### src/rtl/scrambler_lfsr_param.sv
// Parametrised Fibonacci-LFSR scrambler/descrambler with a seed port and an output FIFO.
// Optional macro SCRAMBLER_BYPASS_EN adds a 'bypass' input that passes words through unscrambled.
module scrambler_lfsr_param #(
  parameter int                 DATA_W     = 4,
  parameter int                 LFSR_W     = 7,
  parameter logic [LFSR_W-1:0]  TAPS       = 7'b1001000,
  parameter int                 MODE       = 0,
  parameter int                 FIFO_DEPTH = 2
) (
  input  logic              CLK,
  input  logic              RST_N,
`ifdef SCRAMBLER_BYPASS_EN
  input  logic              bypass,
`endif
  input  logic [DATA_W-1:0] in_data,
  input  logic              in_en,
  output logic              in_rdy,
  input  logic [LFSR_W-1:0] seed_data,
  input  logic              seed_en,
  output logic              seed_rdy,
  input  logic              out_en,
  output logic [DATA_W-1:0] out_data,
  output logic              out_rdy
);

  localparam int AW = (FIFO_DEPTH > 1) ? $clog2(FIFO_DEPTH) : 1;
  localparam int CW = AW + 1;
  localparam logic [CW-1:0] FULL_CNT = CW'(FIFO_DEPTH);

  typedef enum logic {S_UNSEEDED, S_RUN} state_t;

  state_t              state_q, state_d;
  logic [LFSR_W-1:0]   lfsr_q, lfsr_d;
  logic [CW-1:0]       count_q, count_d;
  logic [AW-1:0]       rdPtr_q, wrPtr_q;
  logic [DATA_W-1:0]   mem_q [FIFO_DEPTH];
  logic [DATA_W-1:0]   outData_q;
  logic                inRdy_q, inRdy_d;
  logic                seedRdy_q;

  logic                inFire, outFire, seedFire, bypassActive;
  logic [LFSR_W-1:0]   lfsrStep, seedValue;
  logic [DATA_W-1:0]   scrWord, procWord;
  logic                bitD, bitFb, bitO;
  logic [AW-1:0]       rdNext;

`ifdef SCRAMBLER_BYPASS_EN
  assign bypassActive = bypass;
`else
  assign bypassActive = 1'b0;
`endif

  assign inFire   = in_en & inRdy_q;
  assign outFire  = out_en & out_rdy;
  assign seedFire = seed_en & seedRdy_q;
  assign rdNext   = rdPtr_q + AW'(1);

  // All DATA_W bit steps unrolled; the MSB of the word is the first bit on the line.
  always_comb begin
    lfsrStep = lfsr_q;
    scrWord  = '0;
    bitD     = 1'b0;
    bitFb    = 1'b0;
    bitO     = 1'b0;
    for (int i = DATA_W - 1; i >= 0; i--) begin
      bitD       = in_data[i];
      bitFb      = ^(lfsrStep & TAPS);
      bitO       = bitD ^ bitFb;
      scrWord[i] = bitO;
      case (MODE)
        0:       lfsrStep = {lfsrStep[LFSR_W-2:0], bitFb};
        1:       lfsrStep = {lfsrStep[LFSR_W-2:0], bitO};
        default: lfsrStep = {lfsrStep[LFSR_W-2:0], bitD};
      endcase
    end
  end

  always_comb begin
    procWord  = bypassActive ? in_data : scrWord;
    seedValue = (MODE == 0 && seed_data == '0) ? '1 : seed_data;
    lfsr_d    = lfsr_q;
    if (seedFire)
      lfsr_d = seedValue;
    else if (inFire && !bypassActive)
      lfsr_d = lfsrStep;
    count_d = count_q;
    case ({inFire, outFire})
      2'b10:   count_d = count_q + CW'(1);
      2'b01:   count_d = count_q - CW'(1);
      default: count_d = count_q;
    endcase
    state_d = seedFire ? S_RUN : state_q;
    inRdy_d = (state_d == S_RUN) && (count_d != FULL_CNT);
  end

  // Control FSM, LFSR and FIFO share one register block; the head word is kept registered.
  always_ff @(posedge CLK or negedge RST_N) begin
    if (!RST_N) begin
      state_q   <= S_UNSEEDED;
      lfsr_q    <= '1;
      count_q   <= '0;
      rdPtr_q   <= '0;
      wrPtr_q   <= '0;
      outData_q <= '0;
      inRdy_q   <= 1'b0;
      seedRdy_q <= 1'b0;
      for (int i = 0; i < FIFO_DEPTH; i++) mem_q[i] <= '0;
    end else begin
      state_q   <= state_d;
      lfsr_q    <= lfsr_d;
      count_q   <= count_d;
      inRdy_q   <= inRdy_d;
      seedRdy_q <= 1'b1;
      if (inFire) begin
        mem_q[wrPtr_q] <= procWord;
        wrPtr_q        <= wrPtr_q + AW'(1);
      end
      if (outFire) begin
        rdPtr_q <= rdNext;
        if (count_q > CW'(1))
          outData_q <= mem_q[rdNext];
        else if (inFire)
          outData_q <= procWord;
      end else if (inFire && count_q == '0) begin
        outData_q <= procWord;
      end
    end
  end

  assign in_rdy   = inRdy_q;
  assign seed_rdy = seedRdy_q;
  assign out_rdy  = (count_q != '0);
  assign out_data = outData_q;

endmodule
### config.mk
export PLATFORM = ihp-sg13g2
export DESIGN_NAME = scrambler_lfsr_param
export DESIGN_NICKNAME = d
export VERILOG_FILES = /design/src/rtl/scrambler_lfsr_param.sv
export SDC_FILE = /design/constraint.sdc
export NUM_CORES = 1
export LEC_CHECK = 0
export CORE_UTILIZATION = 40
export CTS_CLUSTER_DIAMETER = 200
export DETAILED_ROUTE_END_ITERATION = 12
export DONT_BUFFER_PORTS = 1
export PLACE_DENSITY = 0.67
export SETUP_SLACK_MARGIN = 0.15
export SKIP_CTS_REPAIR_TIMING = 1
export SLEW_MARGIN = 15
export SYNTH_ARGS = -nofsm -noshare
export SYNTH_HDL_FRONTEND = slang
export SYNTH_SLANG_ARGS = --single-unit
### constraint.sdc
create_clock -name CLK -period 2.8 [get_ports CLK]
set_clock_uncertainty 0.15 [all_clocks]
set_input_delay 0.42 -clock CLK [delete_from_list [all_inputs] [get_ports CLK]]
set_output_delay 0.42 -clock CLK [all_outputs]
set_load 0.05 [all_outputs]
-- After elaboration in Yosys (flattened, before gate mapping)
Cells that the tools add are included.
- add/sub/neg operators: 4
- order comparisons: 4
- equal/unequal tests: 4
- mux-type cells: 15
- bitwise operators: 9
- reductions and logical operators: 13
- operators with widths (operator ; count):
    2-to-1 mux 4 bit ; 8
    XOR reduction 7 bit ; 4
    2-to-1 mux 7 bit ; 3
    bitwise mux 8 bit ; 1
    zero test 7 bit ; 1
    nonzero test 2 bit ; 3
    demux 4 bit (select 1 bit) ; 1
    greater-or-equal comparator 2 bit (second input constant) ; 2
    inverter 1 -> 2 bit ; 2
    one-hot mux 2 bit (2 select lines) ; 1
    bitwise XOR 1 bit ; 4
    AND 1 bit ; 3
    logical AND 1 bit ; 3
    != test 3 x 2 -> 1 bit (second input constant) ; 1
    adder 1 bit (second input constant) ; 2
    adder 2 x 1 -> 2 bit (second input constant) ; 1
    equality test 2 x 1 -> 1 bit (second input constant) ; 1
    equality test 2 bit (second input constant) ; 1
    > comparator 2 x 1 -> 1 bit (second input constant) ; 1
    zero test 2 bit ; 1
    less-than comparator 2 x 1 -> 1 bit (second input constant) ; 1
    != test 2 bit (second input constant) ; 1
    AND reduction 2 bit ; 1
    subtractor 2 x 1 -> 2 bit (second input constant) ; 1
    2-to-1 mux 1 bit ; 1
- bits in registers: 26
- input port bits: 16
- output and inout bits: 7

-- Longest topological paths before layout
Gate-level depths: netlist (run 1).
- depth in word-level cells: 7
- depth in mapped cells: 4
- gate-level depth less buffers: 4

-- Worst setup path after synthesis (run 1)
No wires, ideal clock.
- kind: in2reg
- start: input seed_data[0]
- end: register lfsr_q[0]
- arrival time: 0.989 ns
- required time: 2.531 ns
- setup slack: 1.542 ns
- stages on the path: 4
- buffers on the path: 0
- path through: or4_1 > nor4_2 > nor3_1 > a21o_1
- word-level cells in the longest chain between the ends: 3
- RTL lines (item ; RTL line ; RTL):
    start: declaration ; 18 ; input logic [LFSR_W-1:0] seed_data,
    zero test 7 bit ; 80 ; seedValue = (MODE == 0 && seed_data == '0) ? '1 : seed_data;
    2-to-1 mux 7 bit * ; 80 ;
    2-to-1 mux 7 bit * ; 82 ; if (seedFire)
    end signal: assignment ; 110 ; lfsr_q <= lfsr_d;
    end: declaration ; 33 ; logic [LFSR_W-1:0] lfsr_q, lfsr_d;
Mark *: on every way between the ends. The rest lies on a longest branch, timed or not.
A chain may end at the register's enable or synchronous reset.

-- Worst setup path in the final report (run 1)
- start: register count_q[1]
- end: output out_rdy
- word-level cells in the longest chain between the ends: 1
- RTL lines (item ; RTL line ; RTL):
    start: declaration ; 34 ; logic [CW-1:0] count_q, count_d;
    start signal: assignment ; 111 ; count_q <= count_d;
    nonzero test 2 bit ; 132 ; assign out_rdy = (count_q != '0);
    end: declaration ; 23 ; output logic out_rdy
Every way passes these cells.

==> run metrics, run 1 <==
Slowest cell on crit path dfrbpq_1; outcome completed; clock buffer depth 2; DR DRC count 0; IO Count 23; final hold slack between 0.1 and 0.15 ns; WL Metal2 about 1600 um; DIE AREA 12330 um2; Routability Congestion roughly 0.56; clk slew on worst S/H paths around 0.050 ns; YS warnings 1; Setup CP Type reg -> out; most common cell after layout, fill and taps aside dfrbpq_1; number of distinct library cells after synthesis 20; Max-Slew Margin vs Limit 88.80%; maximum clock rate 776.5 MHz; Post-Synthesis Cell Area between 2000 and 2500 um2; max-fanout violation count 0; Initial Util between 40% and 50%; Die Span X 111.0 um; row cnt 19; CTS tree built; vias 838; Leakage ~200 nW; #FFs+latches synth 26; Fin Setup TNS 0 ns; Setup-failing EPs final 0; Crit path max-delay family flip-flops; Routed Antenna Nets 0; min Tclk post-route roughly 1.3 ns; maximum VDD drop 2.308 mV; CP arrival 0.72 ns; crit path max fanout 8; share of cells above drive strength 1 5.512%; Ant. Diodes 0; clock buffer count from CTS 5; Max H-tree Level 2; WL final 3335 um; Core ar. ~5400 um2; Final Util between 40% and 50%; Num Clock Sinks 26; post-synthesis sequential area ratio 55.11%; CP Depth 1; Buf/Inv on CP 0; Global Route Usage Sum 4.147%; Critical Path RT 2.23 ns; most frequent cells in the layout dfrbpq_1, xnor2_1, mux2_1, o21ai_1; grt ovf 0; DPL Wire Length around 2500 um; Reg2Reg Depth 5; crit start category register; Hold Path Depth 1; largest net degree at the start of global routing 27; RSZ-0062 raised after global routing no; post-synthesis average cell area 19.59 um2; final hold viol count 0; Via density 6.598; initial antenna violation count 0; Hold Path Class in -> reg; drt first pass iters 4; fin. max-slew vios 0; WL Metal4 32 um; Pwr per Cell Area 575.6 nW/um2; first-pass GRT wire length 5414 um; Worst-Margin Slew around 0.28 ns; final-layout fill cell count 326; Slowest Stage Delay on Critical Path 0.26 ns; vias in the first global route 924; root buffer cell buf_4; port bufs 0; fin nets 143; # Taps 0; worst skew pair latency 0.20 ns; 1st-iter DRT viols a little under 50; WL/cell ~26 um; CP Cell Sequence or2_1; die height 111.0 um; Worst setup EP type primary output; Max Cap Viol 0; Final Cycle Share between 40% and 50%; Net Count, Synth about 130; synth-to-layout area growth 4.238%; Metal3 routed WL 1689 um; Gate Count Post-Synth 118
where the power goes:
part | internal, mW | total (mW) | switching, mW
sequential | 0.734 | 0.878 | 0.144
clock | 0.0682 | 0.148 | 0.0794
combinational | 0.196 | 0.362 | 0.165
cell type report:
cell class                 count  area, um2  area share, %
timing repair buffer           3      21.77         0.9036
tie                            1      7.258         0.3012
clock inverter                 2      10.89         0.4518
multi-input combinational     84      990.7          41.11
clock buffer                   5      72.58          3.012
sequential                    26       1274          52.86
inverter                       6      32.66          1.355
metrics by stage:
stage	power (mW)	cell area, um2	setup slack (ns)	std cells
2_1_floorplan	1.175	2312	1.542	118
3_3_place_gp	1.240	2326	1.504	120
3_5_place_dp	1.253	2326	1.464	120
4_1_cts	1.402	2410	1.498	127
5_1_grt	1.468	2410	1.448	127
6_report	1.387	2410	1.512	127
state kept, by name, indices dropped and copies added, names as in the netlist:
| signal | cells |
|---|---|
| wrPtr_q | 1 |
| out_data | 4 |
| count_q | 2 |
| rdPtr_q | 1 |
| lfsr_q | 7 |
| mem_q | 8 |
| in_rdy | 1 |
| seed_rdy | 1 |
| state_q | 1 |
cells by family (layout without fill, tap and decap cells):
group / count (synthesis) / in the layout / synth area share, %
XOR/XNOR: 16 / 16 / 10.05
multiplexers: 11 / 11 / 8.635
AO/OA/AOI/OAI: 26 / 26 / 12.24
flip-flops: 26 / 26 / 55.11
other: 1 / 1 / 0.3140
buffers and inverters: 7 / 16 / 1.727
AND/OR/NAND/NOR: 31 / 31 / 11.93
synth_stat cells:
master,instances,area share [%]
inv_1,6,1.4
nor2_1,5,1.6
or4_1,1,0.63
xnor2_1,12,7.5
a21oi_1,1,0.39
nand2_1,9,2.8
mux2_1,11,8.6
a21o_1,9,4.9
and2_1,2,0.78
nand2_2,1,0.47
buf_1,1,0.31
dfrbpq_1,26,55
nor3_1,9,3.5
a221oi_1,1,0.63
xor2_1,4,2.5
tiehi,1,0.31
nor4_2,1,0.94
a22oi_1,5,2.3
o21ai_1,10,3.9
or2_1,3,1.2
worst reg2reg max path, stage by stage, from the launching register on:
cell      delay [ns]
dfrbpq_1        0.36
nand2_2         0.13
buf_1           0.18
nor2_1          0.10
xor2_1          0.13
a21o_1          0.12
path summary, 6_finish.rpt:
path                            startpoint         end  slack (ns)
worst max-delay path            count_q[1]     out_rdy        1.51
worst min-delay path                out_en  count_q[1]        0.14
worst max register to register      in_rdy   lfsr_q[3]        1.52
worst min register to register     state_q     state_q        0.14
max in group asynchronous            RST_N    mem_q[6]        2.31
min in group asynchronous            RST_N   lfsr_q[1]        0.17
routing by layer:
layer,GRT usage [%],share of wire [%],vias to the layer above
Metal4,0,0.96,0
Metal2,8.942,48,381
Metal3,7.744,51,11
Metal5,0,0,-
Metal1,-,-,446
Note: power is estimated with default switching activity, not from simulation.
==> run 2: changes to the inputs <==
ABC_AREA = 1   (was default)
clock period = 1.23 ns   (was 2.8 ns; I/O delays follow)
==> run 2 against run 1 <==
Effect of this change:
- the flow now finishes with violations (negative hold slack)
- critical path depth increased by 2
- die area is 1.8% higher
- synthesized cell count is 19% higher
- clock power rose by 130%
- cell area grew 8.6%
- flip-flop and latch count did not move
- power increased by 130%
- count of clock-buffer cells in the layout is the same
- sequential power up 120%
- cell count rose by 26%
- highest routed layer unchanged
==> run metrics, run 2 <==
outcome complete, but fails checks; failing checks negative hold slack; Gate Count Post-Synth 140 (+19%); maximum clock rate 966.4 MHz; max-fanout violation count 0 (unchanged); Synth top area share 53.72% (-1.4 points); slack of the critical path 0.1952 ns (-1.317 ns); fin. max-slew vios 0 (unchanged); Area contributors post-synth dfrbpq_1, nand2_1, xnor2_1, a22oi_1, nand3b_1; number of distinct library cells after synthesis 24 (+20%); initial antenna violation count 0 (unchanged); clock buffer depth 2 (unchanged); DR DRC count 0 (unchanged); final hold slack -0.06651 ns (-0.2054 ns); vias in the first global route 977 (+5.7%); WL final 3766 um (+13%); Fin Setup TNS 0 ns (unchanged); Core ar. 5481 um2 (+1.3%); Routability Congestion 0.5314 (-4.3%); WL/cell 23.54 um (-10%); first-pass GRT wire length 5904 um (+9.1%); Max Cap Viol 0 (unchanged); most common flop cell mapped by yosys dfrbpq_1; Biggest register mem_q; Hold Path Class in -> async; Post-Synthesis Cell Area 2371 um2 (+2.6%); Global Route Usage Sum 4.393% (+0.25 points); largest net degree at the start of global routing 27 (unchanged); clock buffer count from CTS 5 (unchanged); Setup-failing EPs final 0 (unchanged); post-synthesis sequential area ratio 53.72% (-1.4 points); Critical Path RT 0.90 ns (-1.33 ns); DIE AREA 12540 um2 (+1.8%); Worst-Margin Slew 0.2716 ns (-0.009384 ns); fin nets 176 (+23%); Max H-tree Level 2 (unchanged); crit start category register; Net Count, Synth 156 (+16%); root buffer cell buf_4; maximum VDD drop 8.001 mV (+250%); Setup CP Type reg -> out; most frequent cells in the layout nand2_1, dfrbpq_1, inv_1, a22oi_1; #FFs+latches synth 26 (unchanged); CP arrival 0.70 ns (-0.02 ns); YS warnings 1 (unchanged); vias 954 (+14%); 1st-iter DRT viols 68 (+39%); CTS tree built; min Tclk post-route 1.035 ns; IO Count 23 (unchanged); Via density 5.963 (-9.6%); Final Cycle Share 84.13%; Initial Util 43.26% (+0.56 points); # Taps 0 (unchanged); clk slew on worst S/H paths 0.05 ns (about the same); crit path max fanout 5 (-3); row cnt 19 (unchanged); synth-to-layout area growth 10.33%; final hold viol count 26 (+26); worst skew pair latency 0.20 ns (about the same); Design Power 3.147 mW (+130%); Routed Antenna Nets 0 (unchanged); DPL Wire Length 2730 um (+7.9%); drt first pass iters 4 (unchanged); Ant. Diodes 0 (unchanged); die height 112.0 um (+0.88%); port bufs 0 (unchanged); Max-Slew Margin vs Limit 89.17% (+0.37 points); cell taking the most area after synthesis dfrbpq_1; Num Clock Sinks 26 (unchanged); Leakage 192.7 nW (-2.3%); final-layout fill cell count 327 (+0.31%); Worst setup EP type primary output; Pwr per Cell Area 1203 nW/um2 (+110%); grt ovf 0 (unchanged); Reg2Reg Depth 6 (+1); post-synthesis average cell area 16.94 um2 (-14%); share of cells above drive strength 1 13.75% (+8.2 points); Die Span X 112.0 um (+0.88%); Largest register FFs 8 (unchanged); DP Worst Slack 0.2122 ns (-1.252 ns); RSZ-0062 raised after global routing yes; top cells by count, synth dfrbpq_1, nand2_1, inv_1
run 2: changes by cell type in the layout (fill, tap and decap cells not counted), moves of 7 or more:
cell / previous run / this run
nand3b_1: 0 / 7
a21o_1: 9 / 0
mux2_1: 11 / 4
nand2_1: 9 / 26
inv_1: 8 / 16
nor3_1: 9 / 1
a21oi_1: 1 / 9
nand2_2: 1 / 8
dlygate4sd3_1: 0 / 8
run 2: cells by family (layout without fill, tap and decap cells):
logic type,after synthesis,count (layout),share of synthesized area [%]
buffers and inverters,18,38,4.974
xor gates and xnor gates,10,10,6.122
DFF,26,26,53.72
and+or+nand+nor,56,56,21.20
AOI/OAI and AO/OA,25,25,10.62
other,1,1,0.3061
muxes,4,4,3.061
run 2: area by class of cell:
| cell class | count | area (um2) | share of cell area (%) |
|---|---|---|---|
| sequential | 26 | 1274 | 48.68 |
| timing repair buffer | 15 | 185.1 | 7.074 |
| inverter | 16 | 94.35 | 3.606 |
| tie | 1 | 7.258 | 0.2774 |
| clock buffer | 5 | 72.58 | 2.774 |
| multi-input combinational | 95 | 972.5 | 37.17 |
| clock inverter | 2 | 10.89 | 0.4161 |
run 2: worst max-delay path, cell delays in order, from the launching register on:
cell	delay [ns]
dfrbpq_1	0.23
inv_1	0.08
nand2_2	0.05
buf_2	0.14
run 2: path summary, 6_finish.rpt:
kind / startpoint / to / slack (ns)
worst max register to register: in_rdy / out_data[1] / 0.22
max in group asynchronous: RST_N / out_data[0] / 0.97
worst max-delay path: count_q[1] / out_rdy / 0.20
worst min-delay path: RST_N / lfsr_q[5] / -0.07
worst min register to register: mem_q[0] / mem_q[0] / 0.15
min in group CLK: in_en / wrPtr_q / 0.03
run 2: metrics by stage:
step	instances	instance area [um2]	hold WS [ns]	util, %
2_1_floorplan	140	2371	0.1201	-
3_3_place_gp	144	2391	0.1335	43.63
3_5_place_dp	144	2391	0.1392	43.63
4_1_cts	151	2475	-0.06610	45.15
5_1_grt	160	2616	-0.08099	47.73
6_report	160	2616	-0.06651	47.73
run 2: report_power, final:
group          internal [mW]  total, mW  switching [mW]
Clock                  0.155      0.334           0.179
Sequential              1.65       1.90           0.253
Combinational          0.399      0.915           0.515
run 2: per-layer routing:
metal | wire, um | share of wire (%) | GRT usage [%]
Metal5 | 0 | 0 | 0
Metal4 | 55 | 1.5 | 0
Metal3 | 1553 | 41 | 6.696
Metal2 | 2157 | 57 | 11.46
==> run 3: changes to the inputs <==
ABC_AREA = 0   (was 1)
PLACE_DENSITY = 0.69   (was 0.67)
clock period = 0.94 ns   (was 1.23 ns; I/O delays follow)
==> run 3 against run 2 <==
Effect of this change:
- the flow finishes with violations (negative hold slack, negative setup slack)
- power increased by 48%
- combinational power grew 88%
- first-iteration DRC count shrank 50%
- sequential power up 30%
- cell area rose by 8.0%
- routed wire length is 0.13% higher
- critical endpoint unchanged
==> run metrics, run 3 (synthesis results as in run 1) <==
outcome complete, but fails checks; failing checks negative hold slack, negative setup slack; Worst-Margin Slew 0.1665 ns (-0.1051 ns); slack of the critical path -0.05216 ns (-0.2474 ns); port bufs 0 (unchanged); Max-Slew Margin vs Limit 93.36% (+4.2 points); Via density 5.839 (-2.1%); Worst setup EP type primary output; clock buffer count from CTS 5 (unchanged); r2r setup slk -0.03 ns (-0.25 ns); Ant. Diodes 0 (unchanged); fin nets 170 (-3.4%); max-fanout violation count 0 (unchanged); share of cells above drive strength 1 22.58% (+8.8 points); CP arrival 0.70 ns (about the same); fin. max-slew vios 0 (unchanged); first-pass GRT wire length 5824 um (-1.4%); DR DRC count 0 (unchanged); WL/cell 24.33 um (+3.4%); Routed Antenna Nets 0 (unchanged); crit path from count_q[1]; Crit Reg-Reg Startpoint count_q[1]; clk slew on worst S/H paths 0.05 ns (about the same); row cnt 19 (unchanged); Global Route Usage Sum 4.357% (-0.036 points); vias in the first global route 954 (-2.4%); Largest register FFs 8 (unchanged); maximum VDD drop 9.729 mV (+22%); final-layout fill cell count 298 (-8.9%); Pwr per Cell Area 1643 nW/um2 (+37%); RSZ-0062 raised after global routing yes; Setup-failing EPs final 10 (+10); CTS tree built; reg2reg end out_data[0]; most common cell after layout, fill and taps aside dfrbpq_1; WL final 3771 um (+0.13%); Fin Setup TNS -0.3004 ns (-0.3004 ns); crit start category register; drt first pass iters 4 (unchanged); DIE AREA 12330 um2 (-1.7%); Max H-tree Level 2 (unchanged); initial antenna violation count 0 (unchanged); die height 111.0 um (-0.87%); final hold viol count 30 (+15%); Setup CP Type reg -> out; crit path max fanout 3 (-2); Max Cap Viol 0 (unchanged); Leakage 179.7 nW (-6.7%); Storage cell area 1285 um2 (+0.85%); DPL Wire Length 2756 um (+0.96%); maximum clock rate 1008 MHz; worst skew pair latency 0.20 ns (about the same); Die Span X 111.0 um (-0.87%); Core ar. 5412 um2 (-1.3%); IO Count 23 (unchanged); Reg2Reg Depth 4 (-2); vias 905 (-5.1%); min Tclk post-route slightly below 1 ns; most frequent cells in the layout dfrbpq_1, buf_1, xnor2_1, mux2_1, o21ai_1; root buffer cell buf_4; # Taps 0 (unchanged); Routability Congestion 0.5261 (-1.0%); Num Clock Sinks 26 (unchanged); Final Cycle Share 105.5%; Final Util 52.23% (+4.5 points); 1st-iter DRT viols 34 (-50%); clock buffer depth 2 (unchanged); area of the multi-input gates 1032 um2 (+6.2%); Biggest register mem_q; synth-to-layout area growth 22.29%; Initial Util 42.71% (-0.56 points); largest net degree at the start of global routing 27 (unchanged); Hold Path Class in -> async; grt ovf 0 (unchanged); Critical Path RT 0.65 ns (-0.25 ns); final hold slack -0.1076 ns (-0.04104 ns)
## run 3: changes by cell type in the layout (fill, tap and decap cells not counted), sizes merged, moves of 4 or more
cell and delta:
nand2 -24, buf +20, inv -10, a21o +9
a21oi -9, nor3 +8, mux2 +7, nand3b -7
a22oi -6, o21ai +6, dlygate4sd3 -4, nor2 -4
## run 3: area by class of cell
cell class | count | area share (%)
Sequential cell | 26 | 45.44
Multi-Input combinational cell | 84 | 36.52
Timing Repair Buffer | 30 | 13.41
Clock buffer | 6 | 2.824
Inverter | 6 | 1.155
Clock inverter | 2 | 0.3851
Tie cell | 1 | 0.2567
## run 3: worst max-delay path, stage by stage (launching register included)
cell and delay (ns):
dfrbpq_2 0.20, or2_2 0.13, buf_1 0.08, buf_8 0.09
## run 3: per-stage QoR
step | setup WS, ns | instance area, um2 | cells | hold WS (ns) | power (mW)
after floorplan | -0.1466 | 2337 | 118 | 0.05994 | 3.532
after global placement | -0.02747 | 2484 | 136 | 0.06663 | 3.831
after detailed placement | -0.07140 | 2484 | 136 | 0.07286 | 3.893
after CTS | -0.08436 | 2575 | 144 | -0.1424 | 4.350
after global routing | -0.1008 | 2827 | 155 | -0.1215 | 4.902
final | -0.05216 | 2827 | 155 | -0.1076 | 4.644
## run 3: metal layers
metal   global-route usage (%)  up-vias  wire (um)
Metal1                       -      503          -
Metal2                   10.46      396       2095
Metal3                   7.335        6       1640
Metal4                       0        0         35
Metal5                       0        -          0
## run 3: power breakdown
group          switching (mW)  internal (mW)  total, mW
clock                   0.238          0.215      0.453
combinational           0.794          0.931       1.72
sequential              0.261           2.21       2.47
## run 3: how the worst max path moves through the flow
| stage | to | slack, ns | depth (start not counted) |
|---|---|---|---|
| after floorplan | in_rdy | -0.15 | 4 |
| after global placement | lfsr_q[4] | -0.03 | 5 |
| after detailed placement | lfsr_q[4] | -0.07 | 5 |
| after CTS | out_rdy | -0.08 | 2 |
| after global routing | out_data[3] | -0.10 | 4 |
| final | out_rdy | -0.05 | 3 |
